--- src/rtl/freq_regulator_param_if.sv ---
// Bus bundle for freq_regulator_param.
// The master drives the regulator controls and the pulse input; the slave
// (the regulator) returns the divider value, the adjustment direction, the
// measurement and the status flags.
//   en, psi, mode                 : enable, pulse input, measurement mode
//   set_period, tolerance         : target measurement and allowed |error|
//   step_shift                    : 0xF = unit step, else |error| >> step_shift
//   adjusted_div, adj_dir         : divider value and last adjustment direction
//   meas, meas_valid, overflow    : last measurement, update strobe, saturation
//   locked                        : regulator in lock
interface freq_regulator_param_if #(
    parameter int CNT_W = 16,
    parameter int DIV_W = 8
);
    logic             en;
    logic             psi;
    logic             mode;
    logic [CNT_W-1:0] set_period;
    logic [CNT_W-1:0] tolerance;
    logic [3:0]       step_shift;
    logic [DIV_W-1:0] adjusted_div;
    logic [1:0]       adj_dir;
    logic [CNT_W-1:0] meas;
    logic             meas_valid;
    logic             overflow;
    logic             locked;

    modport master (
        output en, psi, mode, set_period, tolerance, step_shift,
        input  adjusted_div, adj_dir, meas, meas_valid, overflow, locked
    );

    modport slave (
        input  en, psi, mode, set_period, tolerance, step_shift,
        output adjusted_div, adj_dir, meas, meas_valid, overflow, locked
    );
endinterface

--- src/rtl/freq_regulator_param.sv ---
// Closed-loop frequency regulator.
// Measures the high time (mode 0) or rising-to-rising period (mode 1) of psi
// in clk cycles, compares the measurement against set_period with a tolerance
// band and steps a saturating divider value up or down by a unit or
// proportional step. Lock is declared after LOCK_N consecutive in-band
// measurements.
// Ports:
//   clk : clock
//   rst : asynchronous active-high reset
//   bus : freq_regulator_param_if slave modport (controls, psi, results)
module freq_regulator_param #(
    parameter int CNT_W    = 16,
    parameter int DIV_W    = 8,
    parameter int DIV_INIT = 127,
    parameter int DIV_MIN  = 1,
    parameter int DIV_MAX  = 255,
    parameter int MAX_STEP = 16,
    parameter int LOCK_N   = 4
) (
    input  logic                  clk,
    input  logic                  rst,
    freq_regulator_param_if.slave bus
);

    localparam int LOCK_W = $clog2(LOCK_N + 1);

    localparam logic [CNT_W-1:0]  CNT_MAX    = '1;
    localparam logic [CNT_W-1:0]  CNT_ONE    = CNT_W'(1);
    localparam logic [CNT_W-1:0]  MAX_STEP_C = CNT_W'(MAX_STEP);
    localparam logic [DIV_W:0]    DIV_MIN_X  = (DIV_W + 1)'(DIV_MIN);
    localparam logic [DIV_W:0]    DIV_MAX_X  = (DIV_W + 1)'(DIV_MAX);
    localparam logic [DIV_W-1:0]  DIV_INIT_C = DIV_W'(DIV_INIT);
    localparam logic [LOCK_W-1:0] LOCK_N_C   = LOCK_W'(LOCK_N);
    localparam logic [LOCK_W-1:0] LOCK_ONE   = LOCK_W'(1);

    localparam logic [1:0] DIR_UP   = 2'b11;
    localparam logic [1:0] DIR_DOWN = 2'b00;
    localparam logic [1:0] DIR_HOLD = 2'b10;

    logic              psi_q, psi_d;
    logic [CNT_W-1:0]  cnt_q, cnt_d;
    logic              armed_q, armed_d;
    logic [CNT_W-1:0]  meas_q, meas_d;
    logic              meas_valid_q, meas_valid_d;
    logic              ovf_q, ovf_d;
    logic [DIV_W-1:0]  div_q, div_d;
    logic [1:0]        adj_dir_q, adj_dir_d;
    logic [LOCK_W-1:0] lock_cnt_q, lock_cnt_d;

    logic             rise, fall;
    logic             cnt_sat;
    logic [CNT_W-1:0] cnt_inc;

    logic             eval;
    logic [CNT_W-1:0] err;
    logic             in_band;
    logic             go_up;
    logic [CNT_W-1:0] shifted;
    logic [CNT_W-1:0] step_raw;
    logic [CNT_W-1:0] step;
    logic [DIV_W:0]   step_x;
    logic [DIV_W:0]   sum;
    logic [DIV_W:0]   diff;

    // ------------------------------------------------------------------
    // Edge detection and measurement
    // ------------------------------------------------------------------
    always_comb begin
        rise    = bus.psi & ~psi_q;
        fall    = ~bus.psi & psi_q;
        cnt_sat = (cnt_q == CNT_MAX);
        // Saturating increment; doubles as the saturated measurement value.
        cnt_inc = cnt_sat ? cnt_q : cnt_q + CNT_ONE;

        psi_d        = bus.psi;
        cnt_d        = cnt_q;
        armed_d      = armed_q;
        meas_d       = meas_q;
        meas_valid_d = 1'b0;
        ovf_d        = 1'b0;

        if (!bus.en) begin
            // Also swallows any edge that coincides with en falling.
            cnt_d   = '0;
            armed_d = 1'b0;
        end else if (!bus.mode) begin
            if (rise) begin
                cnt_d   = '0;
                armed_d = 1'b1;
            end else if (psi_q && bus.psi) begin
                cnt_d = cnt_inc;
            end
            // A pulse already high when en rose is never armed, so its
            // truncated high time is not reported.
            if (fall && armed_q) begin
                meas_d       = cnt_inc;
                meas_valid_d = 1'b1;
                ovf_d        = cnt_sat;
            end
        end else begin
            cnt_d = cnt_inc;
            if (rise) begin
                cnt_d = '0;
                if (armed_q) begin
                    meas_d       = cnt_inc;
                    meas_valid_d = 1'b1;
                    ovf_d        = cnt_sat;
                end else begin
                    armed_d = 1'b1;
                end
            end
        end
    end

    // ------------------------------------------------------------------
    // Evaluation, one cycle after meas_valid
    // ------------------------------------------------------------------
    always_comb begin
        eval    = meas_valid_q & bus.en;
        err     = (meas_q > bus.set_period) ? (meas_q - bus.set_period)
                                            : (bus.set_period - meas_q);
        in_band = !ovf_q && (err <= bus.tolerance);
        go_up   = ovf_q || (meas_q > bus.set_period);
        shifted = err >> bus.step_shift;

        if (bus.step_shift == 4'hF) begin
            step_raw = CNT_ONE;
        end else if (shifted == '0) begin
            step_raw = CNT_ONE;
        end else begin
            step_raw = shifted;
        end
        step   = (step_raw > MAX_STEP_C) ? MAX_STEP_C : step_raw;
        step_x = (DIV_W + 1)'(step);

        // One extra bit catches carry past DIV_MAX and borrow below zero.
        sum  = {1'b0, div_q} + step_x;
        diff = {1'b0, div_q} - step_x;

        div_d      = div_q;
        adj_dir_d  = DIR_HOLD;
        lock_cnt_d = lock_cnt_q;

        if (!bus.en) begin
            lock_cnt_d = '0;
        end else if (eval) begin
            if (in_band) begin
                if (lock_cnt_q != LOCK_N_C) begin
                    lock_cnt_d = lock_cnt_q + LOCK_ONE;
                end
            end else begin
                lock_cnt_d = '0;
                if (go_up) begin
                    adj_dir_d = DIR_UP;
                    div_d     = (sum > DIV_MAX_X) ? DIV_MAX_X[DIV_W-1:0] : sum[DIV_W-1:0];
                end else begin
                    adj_dir_d = DIR_DOWN;
                    div_d     = (diff[DIV_W] || (diff < DIV_MIN_X)) ? DIV_MIN_X[DIV_W-1:0]
                                                                     : diff[DIV_W-1:0];
                end
            end
        end
    end

    always_ff @(posedge clk or posedge rst) begin
        if (rst) begin
            psi_q        <= 1'b0;
            cnt_q        <= '0;
            armed_q      <= 1'b0;
            meas_q       <= '0;
            meas_valid_q <= 1'b0;
            ovf_q        <= 1'b0;
            div_q        <= DIV_INIT_C;
            adj_dir_q    <= DIR_HOLD;
            lock_cnt_q   <= '0;
        end else begin
            psi_q        <= psi_d;
            cnt_q        <= cnt_d;
            armed_q      <= armed_d;
            meas_q       <= meas_d;
            meas_valid_q <= meas_valid_d;
            ovf_q        <= ovf_d;
            div_q        <= div_d;
            adj_dir_q    <= adj_dir_d;
            lock_cnt_q   <= lock_cnt_d;
        end
    end

    assign bus.adjusted_div = div_q;
    assign bus.adj_dir      = adj_dir_q;
    assign bus.meas         = meas_q;
    assign bus.meas_valid   = meas_valid_q;
    assign bus.overflow     = ovf_q;
    assign bus.locked       = (lock_cnt_q == LOCK_N_C);

endmodule

--- src/flat_wrapper.sv ---
// flat-port wrapper written by rule: the top's interface ports become plain ports
module freq_regulator_param_flat 
#(
    parameter int CNT_W    = 16,
    parameter int DIV_W    = 8,
    parameter int DIV_INIT = 127,
    parameter int DIV_MIN  = 1,
    parameter int DIV_MAX  = 255,
    parameter int MAX_STEP = 16,
    parameter int LOCK_N   = 4
)
  (clk, rst, bus_en, bus_psi, bus_mode, bus_set_period, bus_tolerance, bus_step_shift, bus_adjusted_div, bus_adj_dir, bus_meas, bus_meas_valid, bus_overflow, bus_locked);
  freq_regulator_param_if #(.CNT_W(CNT_W), .DIV_W(DIV_W)) bus_i ();
  input  logic clk;
  input  logic rst;
  input wire logic [$bits(bus_i.en)-1:0] bus_en;
  input wire logic [$bits(bus_i.psi)-1:0] bus_psi;
  input wire logic [$bits(bus_i.mode)-1:0] bus_mode;
  input wire logic [$bits(bus_i.set_period)-1:0] bus_set_period;
  input wire logic [$bits(bus_i.tolerance)-1:0] bus_tolerance;
  input wire logic [$bits(bus_i.step_shift)-1:0] bus_step_shift;
  output wire logic [$bits(bus_i.adjusted_div)-1:0] bus_adjusted_div;
  output wire logic [$bits(bus_i.adj_dir)-1:0] bus_adj_dir;
  output wire logic [$bits(bus_i.meas)-1:0] bus_meas;
  output wire logic [$bits(bus_i.meas_valid)-1:0] bus_meas_valid;
  output wire logic [$bits(bus_i.overflow)-1:0] bus_overflow;
  output wire logic [$bits(bus_i.locked)-1:0] bus_locked;
  assign bus_i.en = bus_en;
  assign bus_i.psi = bus_psi;
  assign bus_i.mode = bus_mode;
  assign bus_i.set_period = bus_set_period;
  assign bus_i.tolerance = bus_tolerance;
  assign bus_i.step_shift = bus_step_shift;
  assign bus_adjusted_div = bus_i.adjusted_div;
  assign bus_adj_dir = bus_i.adj_dir;
  assign bus_meas = bus_i.meas;
  assign bus_meas_valid = bus_i.meas_valid;
  assign bus_overflow = bus_i.overflow;
  assign bus_locked = bus_i.locked;
  freq_regulator_param #(.CNT_W(CNT_W), .DIV_W(DIV_W), .DIV_INIT(DIV_INIT), .DIV_MIN(DIV_MIN), .DIV_MAX(DIV_MAX), .MAX_STEP(MAX_STEP), .LOCK_N(LOCK_N)) u_core (.clk(clk), .rst(rst), .bus(bus_i));
endmodule
--- config.mk ---
export PLATFORM = asap7
export DESIGN_NAME = freq_regulator_param_flat
export DESIGN_NICKNAME = d
export VERILOG_FILES = /design/src/rtl/freq_regulator_param_if.sv /design/src/rtl/freq_regulator_param.sv /design/src/flat_wrapper.sv
export SDC_FILE = /design/constraint.sdc
export NUM_CORES = 1
export LEC_CHECK = 0
export ABC_AREA = 0
export BUFFER_PORTS_ARGS = -buffer_cell BUFx4_ASAP7_75t_R
export CAP_MARGIN = 10
export CORE_MARGIN = 0.75
export CORE_UTILIZATION = 65
export CORNER = WC
export CTS_CLUSTER_DIAMETER = 15
export DETAILED_ROUTE_END_ITERATION = 16
export PLACE_DENSITY = 0.9
export SLEW_MARGIN = 20
export SYNTH_ARGS = -nofsm -noshare
export SYNTH_HDL_FRONTEND = slang
export SYNTH_SLANG_ARGS = --single-unit
--- constraint.sdc ---
# times in ps, capacitances in fF
create_clock -name clk -period 3320 [get_ports clk]
set_input_delay 332 -clock clk [delete_from_list [all_inputs] [get_ports clk]]
set_output_delay 332 -clock clk [all_outputs]
set_load 5 [all_outputs]
# --- Word-level counts from Yosys, hierarchy flattened ---
# Index checks and enable logic that the tools add are counted.
# W data, S select, Z words.
word_totals:
  latch_bits: 0
  ram_bits: 0
  romBits: 0
  n_memories: 0
  ff_bits: 49
  wordCells: 85
op_classes:
  reduce_logical: 11
  n_eq_ne: 10
  n_addsub: 6
  muxes: 37
  shifts: 1
  n_lt_le_gt_ge: 5
  n_bitwise: 6
  mul: 0
  n_div: 0
ops:
  columns: ["op", "n"]
  rows:
  - ["$mux W16", 13]
  - ["$sub A16 B16 Y16", 2]
  - ["$mux W8", 3]
  - ["$add A16 B1 Y16 const B", 1]
  - ["$eq A16 B16 Y1 const B", 1]
  - ["$gt A16 B16 Y1", 1]
  - ["$gt A16 B5 Y1 const B", 1]
  - ["$le A16 B16 Y1", 1]
  - ["$logic_not A16 Y1", 1]
  - ["$shr A16 B4 Y16", 1]
  - ["$mux W1", 12]
  - ["$mux W3", 4]
  - ["$add A8 B9 Y9", 1]
  - ["$gt A9 B8 Y1 const B", 1]
  - ["$lt A9 B1 Y1 const B", 1]
  - ["$mux W9", 1]
  - ["$sub A8 B9 Y9", 1]
  - ["$mux W2", 4]
  - ["$ne A2 B1 Y1 const B", 4]
  - ["$ne A3 B3 Y1 const B", 2]
  - ["$eq A4 B4 Y1 const B", 1]
  - ["$ne A4 B1 Y1 const B", 1]
  - ["$reduce_and A4 Y1", 1]
  - ["$add A3 B1 Y3 const B", 1]
  - ["9 further kinds", 16]

# --- Depth between registers and ports, before layout ---
# Gate-level depths: netlist (run 1).
logic_depth:
  ltp_word: 13
  depth_mapped: 28
  ltp_nobuf: 23

# --- Worst setup path before layout (run 1) ---
# OpenSTA, ideal clock, no wires.
synth_timing:
  path_type: "input to register"
  startpoint: "in bus_set_period[14]"
  endpoint: "reg u_core.div_q[6] (netlist: u_core.bus.adjusted_div[6])"
  cell_stages: 26
  path_slack_ps: 1747.1
  arrival_time_ps: 1533.7
  setup_ps: 39.3
  t_required_ps: 3280.7
  cell_sequence: "BUFx2 XOR2x2 AND4x1 AND4x1 BUFx4f AO221x2 BUFx6f AND4x2 AOI211x1 AO211x2 AO22x1 OA31x2 OR5x1 BUFx6f AND2x2 OR3x1 BUFx2 FAx1 FAx1 MAJx2 MAJx2 OR3x1 OAI21x1 NOR2x1 AO21x1 AOI22x1"
synth_via:
  elab_chain_cells: 13
  word_cells_on_any_way: 23
synth_lines:
  columns: ["item", "line_no", "rtl"]
  rows:
  - ["start, declared", "flat_wrapper.sv:19", "input wire logic [$bits(bus_i.set_period)-1:0] bus_set_period;"]
  - ["$sub A16 B16 Y16, or another cell as far along", "freq_regulator_param.sv:121", ": (bus.set_period - meas_q);"]
  - ["$mux W16", "freq_regulator_param.sv:120", "err = (meas_q > bus.set_period) ? (meas_q - bus.set_period)"]
  - ["$shr A16 B4 Y16", "freq_regulator_param.sv:124", "shifted = err >> bus.step_shift;"]
  - ["$logic_not A16 Y1", "freq_regulator_param.sv:128", "end else if (shifted == '0) begin"]
  - ["$mux W16", "freq_regulator_param.sv:128", null]
  - ["$mux W16", "freq_regulator_param.sv:126", "if (bus.step_shift == 4'hF) begin"]
  - ["$gt A16 B5 Y1", "freq_regulator_param.sv:133", "step = (step_raw > MAX_STEP_C) ? MAX_STEP_C : step_raw;"]
  - ["$mux W9", "freq_regulator_param.sv:133", null]
  - ["$sub A8 B9 Y9", "freq_regulator_param.sv:138", "diff = {1'b0, div_q} - step_x;"]
  - ["$lt A9 B1 Y1", "freq_regulator_param.sv:158", "div_d = (diff[DIV_W] || (diff < DIV_MIN_X)) ? DIV_MIN_X[DIV_W-1:0]"]
  - ["$logic_or A1 B1 Y1", "freq_regulator_param.sv:158", null]
  - ["$mux W8", "freq_regulator_param.sv:158", null]
  - ["$mux W8", "freq_regulator_param.sv:153", "if (go_up) begin"]
  - ["end signal, assigned", "freq_regulator_param.sv:183", "div_q <= div_d;"]
  - ["end, declared", "freq_regulator_param.sv:46", "logic [DIV_W-1:0] div_q, div_d;"]
# Parallel ways exist; a longest one is shown, timed or not.
# A chain may end at the register's enable or synchronous reset.

# --- Worst setup path in the final report (run 1) ---
layout_timing:
  startpoint: "in bus_set_period[1]"
  endpoint: "reg u_core.div_q[6] (netlist: u_core.bus.adjusted_div[6])"
# Same word-level chain as after synthesis.

==> impl_metrics.ini, run 1 <==
[synth]
async_reset_ff_share_pct = 100
syn_inst = 834
synth_area_leader_cell = DFFASRHQNx1
synthSimpleGateAreaFrac_pct = 25.8
synth.avg_cell_area_sq_um = 0.124
synth_top_area_share_pct = 18.0
synth_area_leaders = DFFASRHQNx1 18%, AO21x1 5.8%, XNOR2x2 5.1%
synthFlopType = DFFASRHQNx1
synth_comb_area_leader = compound AO/OA/AOI/OAI gates
yosys_register_bits = 49
syn_area_sq_um = 103
synth_xor_area_share_pct = 8.40
yosysUniqueCellTypes = 51
ys_seq_area_share_pct = 18.0
ys_warn_count = 1
synthAdderAreaFrac_pct = 3.47
synth-compound-area-share_pct = 36.6

[layout]
nets = 949
most-common-layout-cells = 74 x BUFx4, 69 x AO21x1, 65 x INVx1
syn2layout_area_growth_pct = 7.47
insertedDiodeCount = 0
fin_cells = 995
drive_above_1_share_pct = 36.3
stdcell_area_sq_um = 111
layout_commonest_cell = BUFx4

[power_and_ir_drop]
swShare_pct = 47.9
clkPwrFrac_pct = 6.7
comb_power_share_pct = 76.0
cellInternalPower_mw = 0.0534
p_per_area_nw_per_um2 = 944
irDropWorstVdd_mv = 0.251
sequentialPowerShare_pct = 17.3
power.static_leakage_nw = 1120
power_switching_mw = 0.0502

[setup_path]
cp_max_fo = 16
critPathCaptureType = flip-flop
r2r_end = u_core.bus.adjusted_div[6]
r2r_slack_ps = 1757
cp_num_buf_inv = 2
rr_worst_depth = 21
crit_family = simple AND/OR/NAND/NOR gates
critPathLaunchType = primary input
required_ps = 3373
critPathArrivalTime_ps = 1747
cpMaxStageDelayCell = OR5x1
critPathMaxStageDelay_ps = 108
critical_path_class = in -> reg
cp_cell_sequence = BUFx4, INVx1, FAx1, MAJx2, OAI21x1, AO211x2, AO221x2, NAND2x1, OR4x1, NAND2x1, AOI221x1, OA31x2, OR5x1, AND2x2, OR3x1, FAx1, FAx1, MAJx2, MAJx2, OR3x1, OAI21x1, NOR2x1, AO21x1, AOI22x1
reg2reg_from = u_core.bus.meas[13]

[routing]
via_per_inst = 8.15
antenna_left = 0
wirelength_mm = 2.05
vias = 8112
drc = 0
wire_per_inst_microns = 2.06
first_iter_violations = 230
first_pass_iters = 4

[grt]
overflow = 0
grt_max_degree = 40
grt_pass1_wl_mm = 3.30
gr-usage-all-layers_pct = 12.5
grt_pass1_vias = 7183

[floorplan]
dieArea_sq_um = 199
die_h_microns = 14.1
dieWidth_microns = 14.1
pin_count = 70
row_count = 46
initial_core_util_pct = 66.1
coreArea_sq_um = 156

[sta]
rsz0062_at_grt = no
period_needed_ps = 1693
setup_violations = 0
hold_viol_final = 0
skew_ps = 7.10
relSlewSlack_pct = 24.7
fin_hold_ws_ps = 85.5
fin_crit_sh_pct = 51.0
slew_viol_final = 0
setup_tns_ps = 0
worst_slew_pin_slew_ps = 241
timing.fmax_mhz = 591
setup_slack_ps = 1627

[place]
portBuffers = 69
dpl.hpwl_mm = 1.67
gp_congestion = 0.623
dp_cells = 987
dp_slack_ps = 1550
placed_area_sq_um = 110

[run]
maxCapViolCount = 0

[cts]
insertion_delay_ps = 85
post_cts_resized = 0
hold_buffers = 0
post-cts-setup-buffers = 0
cts.clk_slew.worst_paths_ps = 40
clock_sinks = 49
clockBufferDepth = 2
cts_max_level = 2
cts_tree = done
cts_buffers = 5
root_buffer = BUFx4

[hold_path]
hp-start = u_core.armed_q
min_path_cells = 1
whs_endpoint = u_core.armed_q
holdCritPathClass = reg -> reg

[run_status]
outcome = completed
[power by group through the flow]
stage	clock, mW	combinational (mW)	sequential, mW
6_report	0.00701	0.0795	0.0181
5_1_grt	0.00759	0.0827	0.0184
4_1_cts	0.00712	0.0792	0.0181
3_5_place_dp	0	0.0790	0.0185
3_3_place_gp	0	0.0784	0.0183
2_1_floorplan	0	0.0730	0.0155
[layout make-up]
type / count / area [sq um]
sequential: 49 / 18.6
tap: 92 / 2.68
inverter: 67 / 2.96
fill: 820 / 45.3
tie: 49 / 2.14
clock buffer: 7 / 0.656
timing repair buffer: 70 / 7.13
multi-input combinational: 660 / 76.7
clock inverter: 1 / 0.0875
[worst max path at each step]
| stage | to | cells after the start | start |
|---|---|---|---|
| floorplan | u_core.bus.adjusted_div[6] | 26 | bus_set_period[14] |
| global placement | u_core.bus.adjusted_div[6] | 24 | bus_set_period[1] |
| detailed placement | u_core.bus.adjusted_div[6] | 24 | bus_set_period[1] |
| CTS | u_core.bus.adjusted_div[6] | 24 | bus_set_period[1] |
| global route | u_core.bus.adjusted_div[6] | 24 | bus_set_period[1] |
| finish | u_core.bus.adjusted_div[6] | 24 | bus_set_period[1] |
[logic make-up (layout without fill, tap and decap cells)]
kind of cell / Yosys count / in the layout
AO/OA/AOI/OAI: 300 / 300
XOR/XNOR: 54 / 54
adder cells (fa/ha/maj): 24 / 24
buffers and inverters: 124 / 145
flip-flops: 49 / 49
other: 1 / 49
AND/OR/NAND/NOR: 282 / 282
[sequential cells by signal (all words and copies together) (netlist names)]
register,cells
u_core.bus.meas,16
u_core.cnt_q,16
u_core.psi_q,1
u_core.lock_cnt_q,3
u_core.bus.adjusted_div,8
u_core.armed_q,1
u_core.bus.adj_dir,2
u_core.bus.meas_valid,1
u_core.bus.overflow,1
[stage by stage]
stage,total power [mW],util [%]
floorplan,0.0885,-
global placement,0.0967,70.5
detailed placement,0.0975,70.5
CTS,0.104,71.0
global route,0.109,71.0
finish,0.105,71.0
[layer usage]
layer	wire, microns	part of all wire (%)	GRT usage (%)	vias up
M1	-	-	-	3105
M2	688	34	28.3	4383
M3	1080	53	26.9	561
M4	221	11	2.38	63
M5	59	2.9	2.74	0
M6	0	0	0	0
M7	0	0	0	-
[synth_stat cells, types with 20 or more instances]
cell,count
OR3x1,43
NAND2x1,60
XNOR2x2,33
XOR2x2,20
OAI21x1,33
AND3x1,30
OA21x2,37
AND2x2,40
AOI21x1,27
OR2x2,37
OA211x2,29
BUFx2,37
AO21x1,69
INVx1,66
DFFASRHQNx1,49
NOR2x1,24
No activity file was read; power rests on OpenSTA's default activity.
==> inputs of run 2 (changes only) <==
--- a/config.mk
+++ b/config.mk
@@ -5,15 +5,15 @@
 export SDC_FILE = /design/constraint.sdc
 export NUM_CORES = 1
 export LEC_CHECK = 0
-export ABC_AREA = 0
+export ABC_AREA = 1
 export BUFFER_PORTS_ARGS = -buffer_cell BUFx4_ASAP7_75t_R
 export CAP_MARGIN = 10
 export CORE_MARGIN = 0.75
-export CORE_UTILIZATION = 65
+export CORE_UTILIZATION = 56
 export CORNER = WC
 export CTS_CLUSTER_DIAMETER = 15
 export DETAILED_ROUTE_END_ITERATION = 16
-export PLACE_DENSITY = 0.9
+export PLACE_DENSITY = 0.82
 export SLEW_MARGIN = 20
 export SYNTH_ARGS = -nofsm -noshare
 export SYNTH_HDL_FRONTEND = slang
==> constraint.sdc (replaced) <==
# times in ps, capacitances in fF
create_clock -name clk -period 1450 [get_ports clk]
set_input_delay 145 -clock clk [delete_from_list [all_inputs] [get_ports clk]]
set_output_delay 145 -clock clk [all_outputs]
set_load 5 [all_outputs]
==> run 2 against run 1 <==
  * Global-route usage shrank 1.5 points
  * Non-clock buffer count grew 8
  * Design area grew 14%
  * Synthesized cell count grew 25%
  * First-iteration DRC count shrank 24%
==> impl_metrics.ini, run 2 <==
[floorplan]
coreArea_sq_um = 206
dieWidth_microns = 15.9
die_h_microns = 15.9
pin_count = 70
row_count = 53
dieArea_sq_um = 252
initial_core_util_pct = 56.4

[sta]
hold_viol_final = 0
relSlewSlack_pct = 29.1
setup_violations = 0
fin_crit_sh_pct = 92.9
fin_hold_ws_ps = 63.6
setup_tns_ps = 0
worst_slew_pin_slew_ps = 227
slew_viol_final = 0
period_needed_ps = 1347
setup_slack_ps = 103
rsz0062_at_grt = no
timing.fmax_mhz = 742
skew_ps = 8.99

[setup_path]
crit_family = simple AND/OR/NAND/NOR gates
cp_num_cells = 30
crit_path_end = u_core.bus.adjusted_div[3]
r2r_end = u_core.bus.adjusted_div[3]
rr_worst_depth = 30
critPathLaunch = u_core.bus.meas[0]
cp_num_buf_inv = 2
critPathCaptureType = flip-flop
reg2reg_from = u_core.bus.meas[0]
cp_common_cell = NAND2x1
critPathArrivalTime_ps = 1410
required_ps = 1512
critical_path_class = reg -> reg
cpMaxStageDelayCell = DFFASRHQNx1
critPathLaunchType = flip-flop
r2r_slack_ps = 103
critPathMaxStageDelay_ps = 139
cp_max_fo = 10

[synth]
synth_top_area_share_pct = 16.0
ys_seq_area_share_pct = 16.0
synth.most_common_cell = INVx1
synth-compound-area-share_pct = 34.4
yosysUniqueCellTypes = 39
synth_comb_area_leader = compound AO/OA/AOI/OAI gates
ys_warn_count = 1
synth_area_leader_cell = DFFASRHQNx1
yosys_register_bits = 49
ys_top_cells_by_count = 162 x INVx1, 136 x NOR2x1, 130 x NAND2x1, 127 x AOI21x1, 121 x OAI21x1
synthSimpleGateAreaFrac_pct = 30.4
synthFlopType = DFFASRHQNx1
synth.avg_cell_area_sq_um = 0.111
synthAdderAreaFrac_pct = 1.28
syn_inst = 1044
synth_area_leaders = DFFASRHQNx1 16%, AOI21x1 13%, OAI21x1 12%
async_reset_ff_share_pct = 100
synth_xor_area_share_pct = 8.03
syn_area_sq_um = 116

[routing]
first_pass_iters = 4
wire_per_inst_microns = 1.77
drc = 0
antenna_left = 0
vias = 8713
first_iter_violations = 174
wirelength_mm = 2.20
via_per_inst = 7.00

[place]
gp_congestion = 0.646
dpl.hpwl_mm = 1.92
dp_slack_ps = 61.2
portBuffers = 69
placed_area_sq_um = 125

[cts]
root_buffer = BUFx4
cts.clk_slew.worst_paths_ps = 51
insertion_delay_ps = 90
post_cts_resized = 0
cts_max_level = 2
hold_buffers = 0
clock_sinks = 49
clockBufferDepth = 2
post-cts-setup-buffers = 0
cts_tree = done
cts_buffers = 5

[layout]
syn2layout_area_growth_pct = 8.69
nets = 1184
fillers = 1130
seq_area_sq_um = 18.6
drive_above_1_share_pct = 20.6
stdcell_area_sq_um = 126
insertedDiodeCount = 0
multi_input_area_sq_um = 85.9
most-common-layout-cells = 160 x INVx1, 136 x NOR2x1, 130 x NAND2x1
layout_commonest_cell = INVx1

[power_and_ir_drop]
total_power_mw = 0.194
irDropWorstVdd_mv = 0.628
power.static_leakage_nw = 1310
p_per_area_nw_per_um2 = 1540

[grt]
gr-usage-all-layers_pct = 11.0
grt_max_degree = 39
grt_pass1_wl_mm = 3.64
grt_pass1_vias = 7991
overflow = 0

[hold_path]
holdCritPathClass = in -> reg

[run_status]
outcome = completed

[run]
maxCapViolCount = 0
## run 2: changes by cell type in the layout (fill, tap and decap cells not counted), moves of 36 or more
cell,before,now
NAND2x1,60,130
OAI21x1,33,121
OR2x2,37,1
AOI21x1,27,127
NOR2x1,24,136
OR3x1,43,4
INVx1,65,160
## run 2: logic make-up (layout without fill, tap and decap cells)
logic type      count (synthesis)  in the layout
simple gates                  368            368
buf+inv                       211            257
xor+xnor                       58             58
flops                          49             49
other cells                     1             49
fa+ha+maj                       8              8
compound gates                349            349
## run 2: area by class of cell
type                            instances  share of cell area, %
Tie cell                               49                   1.70
Clock buffer                            5                  0.405
Multi-Input combinational cell        783                   68.2
Sequential cell                        49                   14.7
Tap cell                              106                   2.45
Timing Repair Buffer                   78                   6.13
Inverter                              171                   6.10
Clock inverter                          3                  0.289
## run 2: per-stage QoR
step                      instances  utilization, %
after floorplan                1092               -
after global placement         1236            60.8
after detailed placement       1236            60.8
after CTS                      1244            61.3
after global routing           1244            61.3
final                          1244            61.3
## run 2: routing by layer
| layer | track usage (%) | wire [microns] | vias up |
|---|---|---|---|
| M7 | 0 | 0 | - |
| M4 | 1.51 | 177 | 62 |
| M5 | 1.98 | 54 | 0 |
| M2 | 25.4 | 803 | 4720 |
| M1 | - | - | 3492 |
| M3 | 23.9 | 1160 | 439 |
| M6 | 0 | 0 | 0 |
## run 2: worst min-delay path by stage
stage / start / to / slack (ps) / cells past startpoint
after detailed placement: u_core.armed_q / u_core.armed_q / 108 / 2
final: bus_psi / u_core.psi_q / 64 / 1
after floorplan: u_core.armed_q / u_core.armed_q / 103 / 2
after global routing: bus_psi / u_core.psi_q / 59 / 1
after global placement: u_core.armed_q / u_core.armed_q / 106 / 2
after CTS: bus_psi / u_core.psi_q / 63 / 1
## run 2: power by group
part,internal (mW),switching (mW)
logic,0.0551,0.0861
registers,0.0264,0.00701
clock network,0.00629,0.0121
total,0.0878,0.105
==> inputs of run 3 (changes only) <==
--- a/config.mk
+++ b/config.mk
@@ -14,6 +14,7 @@
 export CTS_CLUSTER_DIAMETER = 15
 export DETAILED_ROUTE_END_ITERATION = 16
 export PLACE_DENSITY = 0.82
+export REMOVE_ABC_BUFFERS = 1
 export SLEW_MARGIN = 20
 export SYNTH_ARGS = -nofsm -noshare
 export SYNTH_HDL_FRONTEND = slang
==> run 3 against run 2 <==
  * Total power decreased by 0.40%
  * Combinational power about the same
  * Clock skew decreased by 0.58 ps
  * First-iteration DRC count unchanged
  * Final cell count unchanged
  * Clock power about the same
  * Critical endpoint is now u_core.bus.adjusted_div[6]
==> impl_metrics.ini, run 3 (synthesis results as in run 2) <==
[setup_path]
critPathArrivalTime_ps = 1438
critPathMaxStageDelay_ps = 139
crit_family = simple AND/OR/NAND/NOR gates
cp_num_buf_inv = 4
required_ps = 1516
rr_worst_depth = 30
critical_path_class = reg -> reg
critPathLaunchType = flip-flop
cp_num_cells = 30
critPathCaptureType = flip-flop
cp_common_cell = NAND2x1
r2r_slack_ps = 78
r2r_end = u_core.bus.adjusted_div[6]
reg2reg_from = u_core.bus.meas[1]
cp_max_fo = 10
cpMaxStageDelayCell = DFFASRHQNx1

[sta]
hold_viol_final = 0
setup_violations = 0
slew_viol_final = 0
period_needed_ps = 1372
fin_hold_ws_ps = 64.0
timing.fmax_mhz = 729
fin_crit_sh_pct = 94.6
skew_ps = 8.42
relSlewSlack_pct = 29.6
setup_tns_ps = 0
worst_slew_pin_slew_ps = 225
rsz0062_at_grt = no

[place]
portBuffers = 69
dpl.hpwl_mm = 1.89
gp_congestion = 0.653
placed_area_sq_um = 125

[floorplan]
coreArea_sq_um = 206
pin_count = 70
dieArea_sq_um = 252
die_h_microns = 15.9
row_count = 53
dieWidth_microns = 15.9
initial_core_util_pct = 56.4

[hold_path]
hp-start = bus_psi
min_path_cells = 1
whs_endpoint = u_core.psi_q
holdCritPathClass = in -> reg

[grt]
grt_pass1_vias = 8048
overflow = 0
grt_max_degree = 38
grt_pass1_wl_mm = 3.66
gr-usage-all-layers_pct = 11.0

[cts]
cts_buffers = 5
cts.clk_slew.worst_paths_ps = 49
clockBufferDepth = 2
insertion_delay_ps = 91
root_buffer = BUFx4
clock_sinks = 49
cts_max_level = 2
cts_tree = done

[power_and_ir_drop]
sequentialPowerShare_pct = 17.4
swShare_pct = 54.0
cellInternalPower_mw = 0.0877
irDropWorstVdd_mv = 0.761
clkPwrFrac_pct = 9.5
p_per_area_nw_per_um2 = 1530
power.static_leakage_nw = 1320
power_switching_mw = 0.104
comb_power_share_pct = 73.0

[run_status]
outcome = completed

[routing]
first_iter_violations = 174
drc = 0
wire_per_inst_microns = 1.74
vias = 8641
antenna_left = 0
first_pass_iters = 4
via_per_inst = 6.95
wirelength_mm = 2.16

[run]
maxCapViolCount = 0

[layout]
layout_commonest_cell = INVx1
insertedDiodeCount = 0
drive_above_1_share_pct = 20.6
nets = 1184
most-common-layout-cells = 160 x INVx1, 136 x NOR2x1, 130 x NAND2x1
syn2layout_area_growth_pct = 8.92
stdcell_area_sq_um = 126
run 3: changes by cell type in the layout (fill, tap and decap cells not counted):
cell / delta
BUFx10: +2
BUFx2: -2
run 3: per-stage QoR:
step                      utilization (%)  power [mW]  setup slack, ps  cells
final                                61.4       0.194             77.8   1244
after global routing                 61.4       0.203             6.36   1244
after CTS                            61.2       0.194             61.2   1242
after detailed placement             60.8       0.175             28.9   1234
after global placement               60.8       0.174             53.2   1234
after floorplan                         -       0.153             88.7   1052
run 3: worst reg2reg max path, delay by kind of cell (launching register included):
family | cells | stage delay (ps)
DFF | 1 | 139
and+or+nand+nor | 13 | 453
adders and majority gates | 4 | 232
buffers and inverters | 4 | 207
AOI/OAI and AO/OA | 9 | 317
run 3: final cells by class:
type / instances / area, sq um
multi-input cells: 783 / 85.9
fillers: 1137 / 79.3
well taps: 106 / 3.09
flip-flops and latches: 49 / 18.6
inverters: 171 / 7.68
clock buffers: 5 / 0.510
repair buffers: 78 / 7.99
tie cells: 49 / 2.14
clock inverters: 3 / 0.365
run 3: how the worst max path moves through the flow:
stage	start	to	slack [ps]
after floorplan	u_core.bus.meas[1]	u_core.bus.adjusted_div[5]	89
after global placement	bus_set_period[1]	u_core.bus.adjusted_div[5]	53
after detailed placement	bus_set_period[1]	u_core.bus.adjusted_div[5]	29
after CTS	u_core.bus.meas[1]	u_core.bus.adjusted_div[5]	61
after global routing	u_core.bus.meas[1]	u_core.bus.adjusted_div[5]	6
final	u_core.bus.meas[1]	u_core.bus.adjusted_div[6]	78
run 3: repair_timing:
action / CTS / global route
gates resized for setup: 0 / 1
hold buffers: 0 / 0
setup endpoints to repair: 0 / 6
setup buffers: 0 / 0
run 3: per-layer routing:
| metal | wire length (microns) | track usage (%) | vias to the layer above |
|---|---|---|---|
| M1 | - | - | 3492 |
| M2 | 804 | 25.6 | 4679 |
| M3 | 1150 | 23.8 | 395 |
| M4 | 157 | 1.56 | 71 |
| M5 | 53 | 2.05 | 2 |
| M6 | 0 | 0 | 2 |
| M7 | 1 | 0 | - |
run 3: power groups by stage:
| stage | Combinational [mW] | Sequential [mW] | Clock, mW |
|---|---|---|---|
| 2_1_floorplan | 0.120 | 0.0337 | 0 |
| 3_3_place_gp | 0.140 | 0.0345 | 0 |
| 3_5_place_dp | 0.141 | 0.0345 | 0 |
| 4_1_cts | 0.141 | 0.0338 | 0.0189 |
| 5_1_grt | 0.149 | 0.0342 | 0.0198 |
| 6_report | 0.141 | 0.0338 | 0.0185 |
